### config.mk
export PLATFORM = asap7
export DESIGN_NAME = icache_tag_lookup_ctrl
export DESIGN_NICKNAME = d
export VERILOG_FILES = /design/src/rtl/icache_tag_lookup_ctrl.sv
export SDC_FILE = /design/constraint.sdc
export NUM_CORES = 1
export LEC_CHECK = 0
export BUFFER_PORTS_ARGS = -buffer_cell BUFx2_ASAP7_75t_R
export CELL_PAD_IN_SITES_DETAIL_PLACEMENT = 1
export CELL_PAD_IN_SITES_GLOBAL_PLACEMENT = 1
export CORE_MARGIN = 3
export CORE_UTILIZATION = 35
export CORNER = TC
export CTS_CLUSTER_DIAMETER = 5
export DETAILED_ROUTE_END_ITERATION = 7
export GPL_ROUTABILITY_DRIVEN = 0
export HOLD_SLACK_MARGIN = 2.0
export PLACE_DENSITY_LB_ADDON = 0.12
export SETUP_SLACK_MARGIN = 5.0
export SLEW_MARGIN = 20
export SYNTH_ARGS = -nofsm -noshare
export SYNTH_HDL_FRONTEND = slang
export SYNTH_SLANG_ARGS = --single-unit
### constraint.sdc
# times in ps, capacitances in fF
create_clock -name clk -period 215 [get_ports clk]
set_input_delay 10.75 -clock clk [delete_from_list [all_inputs] [get_ports clk]]
set_output_delay 10.75 -clock clk [all_outputs]
set_load 1 [all_outputs]
### src/rtl/icache_tag_lookup_ctrl.sv
// Tag RAM port controller for the L1.5 I-cache: arbitrates invalidation sweeps,
// refill writes and lookups onto one RAM port and produces the hit/miss result.
module icache_tag_lookup_ctrl #(
    parameter int TAG_WIDTH  = 6,
    parameter int ADDR_WIDTH = 6
) (
    input  logic                  clk,
    input  logic                  rst,
    input  logic                  lookup_req_i,
    input  logic [ADDR_WIDTH-1:0] lookup_index_i,
    input  logic [TAG_WIDTH-1:0]  lookup_tag_i,
    output logic                  lookup_gnt_o,
    output logic                  lookup_rvalid_o,
    output logic                  lookup_hit_o,
    input  logic                  refill_req_i,
    input  logic [ADDR_WIDTH-1:0] refill_index_i,
    input  logic [TAG_WIDTH-1:0]  refill_tag_i,
    output logic                  refill_gnt_o,
    input  logic                  flush_req_i,
    output logic                  flush_busy_o,
    output logic                  tag_req_o,
    output logic                  tag_write_o,
    output logic [ADDR_WIDTH-1:0] tag_addr_o,
    output logic [TAG_WIDTH:0]    tag_wdata_o,
    input  logic [TAG_WIDTH:0]    tag_rdata_i
);

    typedef enum logic {SWEEP, IDLE} state_t;

    typedef struct packed {
        logic                 valid;
        logic [TAG_WIDTH-1:0] tag;
    } tag_entry_t;

    localparam logic [ADDR_WIDTH-1:0] LAST_IDX = '1;

    state_t                state_q, state_d;
    logic [ADDR_WIDTH-1:0] sweep_cnt_q, sweep_cnt_d;
    logic                  lookup_pend_q, lookup_pend_d;
    logic [TAG_WIDTH-1:0]  lookup_tag_q, lookup_tag_d;
    tag_entry_t            wentry, rentry;

    always_ff @(posedge clk) begin
        if (rst) begin
            state_q       <= SWEEP;
            sweep_cnt_q   <= '0;
            lookup_pend_q <= 1'b0;
            lookup_tag_q  <= '0;
        end else begin
            state_q       <= state_d;
            sweep_cnt_q   <= sweep_cnt_d;
            lookup_pend_q <= lookup_pend_d;
            lookup_tag_q  <= lookup_tag_d;
        end
    end

    always_comb begin
        state_d       = state_q;
        sweep_cnt_d   = sweep_cnt_q;
        lookup_pend_d = 1'b0;
        lookup_tag_d  = lookup_tag_q;
        tag_req_o     = 1'b0;
        tag_write_o   = 1'b0;
        tag_addr_o    = sweep_cnt_q;
        wentry        = '0;
        lookup_gnt_o  = 1'b0;
        refill_gnt_o  = 1'b0;
        case (state_q)
            SWEEP: begin
                // Counter wraps to 0 naturally after the last index.
                tag_req_o   = 1'b1;
                tag_write_o = 1'b1;
                sweep_cnt_d = sweep_cnt_q + 1'b1;
                if (sweep_cnt_q == LAST_IDX) state_d = IDLE;
            end
            IDLE: begin
                if (flush_req_i) begin
                    sweep_cnt_d = '0;
                    state_d     = SWEEP;
                end else if (refill_req_i) begin
                    refill_gnt_o = 1'b1;
                    tag_req_o    = 1'b1;
                    tag_write_o  = 1'b1;
                    tag_addr_o   = refill_index_i;
                    wentry       = '{valid: 1'b1, tag: refill_tag_i};
                end else if (lookup_req_i) begin
                    lookup_gnt_o  = 1'b1;
                    tag_req_o     = 1'b1;
                    tag_addr_o    = lookup_index_i;
                    lookup_pend_d = 1'b1;
                    lookup_tag_d  = lookup_tag_i;
                end
            end
            default: state_d = SWEEP;
        endcase
        // Outputs are combinational from state, so keep the port quiet while in reset.
        if (rst) begin
            tag_req_o    = 1'b0;
            lookup_gnt_o = 1'b0;
            refill_gnt_o = 1'b0;
        end
    end

    assign tag_wdata_o     = wentry;
    assign rentry          = tag_entry_t'(tag_rdata_i);
    assign flush_busy_o    = rst | (state_q == SWEEP);
    assign lookup_rvalid_o = lookup_pend_q & ~rst;
    assign lookup_hit_o    = lookup_rvalid_o & rentry.valid & (rentry.tag == lookup_tag_q);

endmodule

# Word-level counts from Yosys, hierarchy flattened
# Index checks and enable logic that the tools add are counted.
[classes]
n_bitwise = 8
reduce_logical = 1
muxes = 26
eq_ne = 3
n_addsub = 1
[op_table]
columns = ["op", "n"]
rows = [
  ["$mux W6", 5],
  ["$mux W7", 3],
  ["$mux W1", 14],
  ["$pmux W6 S2", 1],
  ["$add A6 B1 Y6 const B", 1],
  ["$eq A6 B6 Y1", 1],
  ["$eq A6 B6 Y1 const B", 1],
  ["$pmux W1 S2", 3],
  ["$not A1 Y1", 4],
  ["$reduce_and A4 Y1", 1],
  ["$and A1 B1 Y1", 3],
  ["$ne A2 B2 Y1 const B", 1],
  ["$or A1 B1 Y1", 1],
]
[totals]
reg_bits = 14
inputBits = 36

# Depth between registers and ports, before layout
[depth]
word_depth = 5
depth_mapped = 4
mapped_depth_nobuf = 3

# Worst setup path after synthesis
# Ideal clock, no wire load.
[synth_path]
path_kind = "flip-flop to flip-flop"
startpoint = "reg sweep_cnt_q[1]"
endpoint = "reg state_q"
setup_ps = 20.8
setup_slack_ps = 16.7
required_ps = 194.2
arrival_ps = 177.5
path_stages_with_launch = 4
synth_period_minus_slack_ps = 198.3
n_path_buf = 0
cell_sequence = "DFFHQNx1 OR4x2 OR4x1 AOI21x1"
[synth_between]
elab_chain_len = 3
[synth_lines]
columns = ["item", "line_no", "text"]
rows = [
  ["start, declared", "38", "logic [ADDR_WIDTH-1:0] sweep_cnt_q, sweep_cnt_d;"],
  ["start signal, assigned", "51", "sweep_cnt_q <= sweep_cnt_d;"],
  ["$eq A6 B6 Y1", "74", "if (sweep_cnt_q == LAST_IDX) state_d = IDLE;"],
  ["$mux W1", "74", ""],
  ["$pmux W1 S2", "68", "case (state_q)"],
  ["end signal, assigned", "50", "state_q <= state_d;"],
  ["end, declared", "37", "state_t state_q, state_d;"],
]
# Every way passes these cells.
# A chain may end at the register's enable or synchronous reset.

# Final worst setup path
[layout_path]
startpoint = "reg lookup_tag_q[3]"
endpoint = "out lookup_hit_o"
[layout_between]
elab_chain_len = 2
[layout_lines]
columns = ["item", "line_no", "text"]
rows = [
  ["start, declared", "40", "logic [TAG_WIDTH-1:0] lookup_tag_q, lookup_tag_d;"],
  ["start signal, assigned", "53", "lookup_tag_q <= lookup_tag_d;"],
  ["$eq A6 B6 Y1", "108", "assign lookup_hit_o = lookup_rvalid_o & rentry.valid & (rentry.tag == lookup_tag_q);"],
  ["$and A1 B1 Y1", "108", ""],
  ["end, declared", "14", "output logic lookup_hit_o,"],
]
# Every way passes these cells.

==> flow_summary.toml <==
[critical_path]
cp-end-kind = "output pin"
critical_path_class = "reg2out"
regToRegSetupSlack_ps = 11
crit_chain = "XOR2x2 -> AND4x1 -> AND5x1 -> BUFx3"
critPathRequiredTime_ps = 204
reg2reg_from = "state_q"
slowest_stage = "DFFHQNx1"
arrival_ps = 227
path_max_fanout = 2
critical-path-top-delay-family = "simple AND/OR/NAND/NOR gates"
r2r_end = "sweep_cnt_q[5]"
worstRegToRegCells = 6
crit_start = "lookup_tag_q[3]"
timing.critical_path.buf_inv = 1
critPathLaunchType = "register"
cpPeakStageDelay_ps = 60

[timing]
slew_headroom_pct = 73.47
hold_viol = 0
rsz0062_at_grt = "true"
final.setup_skew_ps = 2.801
setup_violations = 16
finalCriticalPeriod_ps = 237.3
slew_violations = 0
period_share_pct = 110.4
tightest_slew_ps = 84.90
max_freq_mhz = 4215
setup_ws_ps = -22.26

[cts]
cts_made_buffers = 3
clk_pin_slew_worst_paths_ps = 27
cts_tree = "built"
cts-root-buf = "BUFx2"
clock_sinks = 14
clk_latency_ps = 43
clockBufferDepth = 2
htreeDepth = 1

[layout]
drive_gt1_share_pct = 59.38
syn_to_final_growth_pct = 44.83
nFillCells = 322
final_core_util_pct = 54.44
final_cell_mix = "43 x BUFx2, 30 x BUFx3, 14 x NAND2x1, 14 x INVx1, 14 x DFFHQNx1"
final_common_cell = "BUFx2"
multi_input_area_sq_um = 9.739
post-route-cell-area_sq_um = 22.09
n_antenna_cell = 0
finish.net_count = 229
ff_latch_area_sq_um = 4.082

[drt]
ant_nets = 0
via_per_inst = 6.008
wirelength_m2_um = 159
drc = 0
wl_m4_um = 109
vias = 1430
first_pass_iters = 2
dr.first_iter.drc_count = 46
route.m3.wl_um = 213
wl_per_cell_um = 2.239
routed_wl_um = 533

[synth]
synth-compound-area-share_pct = 27.06
synth_area_per_cell_sq_um = 0.1201
ys_seq_elements = 14
synthesis.nets = 163
synth-simple-area-share_pct = 28.97
yosysSeqAreaShare_pct = 26.77
synth_cells = 127
synth_top_cell_area_share_pct = 26.77
synth.distinct_cells = 27
ys_warn_count = 1
synth_area_sq_um = 15.25
synth_comb_area_leader = "simple AND/OR/NAND/NOR gates"
synth_xor_area_share_pct = 6.310
synth_top_cells_by_area = "DFFHQNx1 27%, NAND2x1 8.0%, OA211x2 6.9%"
netlist.top_cell.by_area = "DFFHQNx1"
synth_adder_area_share_pct = 0

[hold_path]
min_from = "flush_req_i"
worstHoldEndpoint = "state_q"
min_path_type = "in2reg"
hold_path_depth = 3

[global_route]
grt_pass1_wl_um = 791
gr-total-overflow = 0
grt_usage_pct = 3.952
first_global_vias = 1497
grt_max_degree = 18

[floorplanning]
start_util_pct = 37.59
rows = 23
dieArea_sq_um = 158.8
die_w_um = 12.60
ios = 56
die_h_um = 12.60
core_area_sq_um = 40.58

[power]
ir_drop_mv = 2.189
p_per_area_nw_per_um2 = 7575
p_leak_uw = 0.02348

[placed_design]
postPlaceCellArea_sq_um = 20.34
port_buffers = 55
dp_hpwl_um = 453.1

[job]
max-cap-violations = 0

[outcome]
outcome = "finished with violations"
violations = "negative setup slack"
==> logic make-up after synthesis <==
family	Yosys count
DFF	14
AOI/OAI and AO/OA	35
and+or+nand+nor	46
buffers and inverters	26
xor gates and xnor gates	6
==> layout make-up <==
type / instances / area share [%]
Timing Repair Buffer: 73 / 27.06
Sequential cell: 14 / 18.48
Tap cell: 46 / 6.073
Inverter: 14 / 2.772
Multi-Input combinational cell: 87 / 44.09
Clock buffer: 4 / 1.518
==> power breakdown <==
part	internal (uW)	switching, uW	total [uW]
clock	22.8	26.2	49.1
combinational	21.6	18.1	39.7
sequential	77.9	0.633	78.5
total	122	45.0	167
==> repair_timing <==
action                     in CTS  in global routing
setup buffers                   5                  2
hold endpoints to repair        3                  0
pin swaps                      12                 10
setup endpoints to repair      17                 19
hold buffers                    3                  0
resized for setup              26                  0
==> flip-flops by register name, summed over array words and instances (netlist names) <==
name	flops
lookup_tag_q	6
sweep_cnt_q	6
lookup_pend_q	1
state_q	1
==> layer usage <==
layer,vias to the layer above,GRT usage (%)
M1,569,-
M5,2,2.667
M3,88,6.785
M4,31,4.217
M6,0,0
M7,-,0
M2,740,6.167
==> stage by stage <==
stage          total power, uW  TNS, ps  worst slack (ps)  cells  hold slack, ps
2_1_floorplan            104.6        0             16.67    127           28.03
3_3_place_gp             119.2        0             20.10    225           36.82
3_5_place_dp             120.0        0             15.94    225           36.42
4_1_cts                  168.2   -287.4            -24.17    237           5.358
5_1_grt                  172.6   -398.9            -30.19    238           5.557
6_report                 167.3   -269.3            -22.26    238           5.703
==> how the worst max path moves through the flow <==
stage	end	cells past startpoint
finish	lookup_hit_o	4
global route	tag_addr_o[5]	4
CTS	lookup_hit_o	4
detailed placement	lookup_gnt_o	4
global placement	lookup_gnt_o	4
floorplan	state_q	3
==> tightest hold or removal path, stage by stage <==
cell,delay (ps)
BUFx2,17
OR2x6,26
AOI21x1,11
==> cell usage after synthesis, drive strengths merged <==
cell / number
DFFHQN: 14
INV: 14
NAND2: 14
BUF: 12
OA21: 10
OA211: 9
AND3: 8
OR4: 8
OAI22: 6
XOR2: 6
AND2: 5
AO21: 3
NOR2: 3
OAI21: 3
OR2: 3
AOI21: 2
OR3: 2
AND4: 1
AND5: 1
AO32: 1
NOR3: 1
OA31: 1
(Power assumes the default switching activity.)
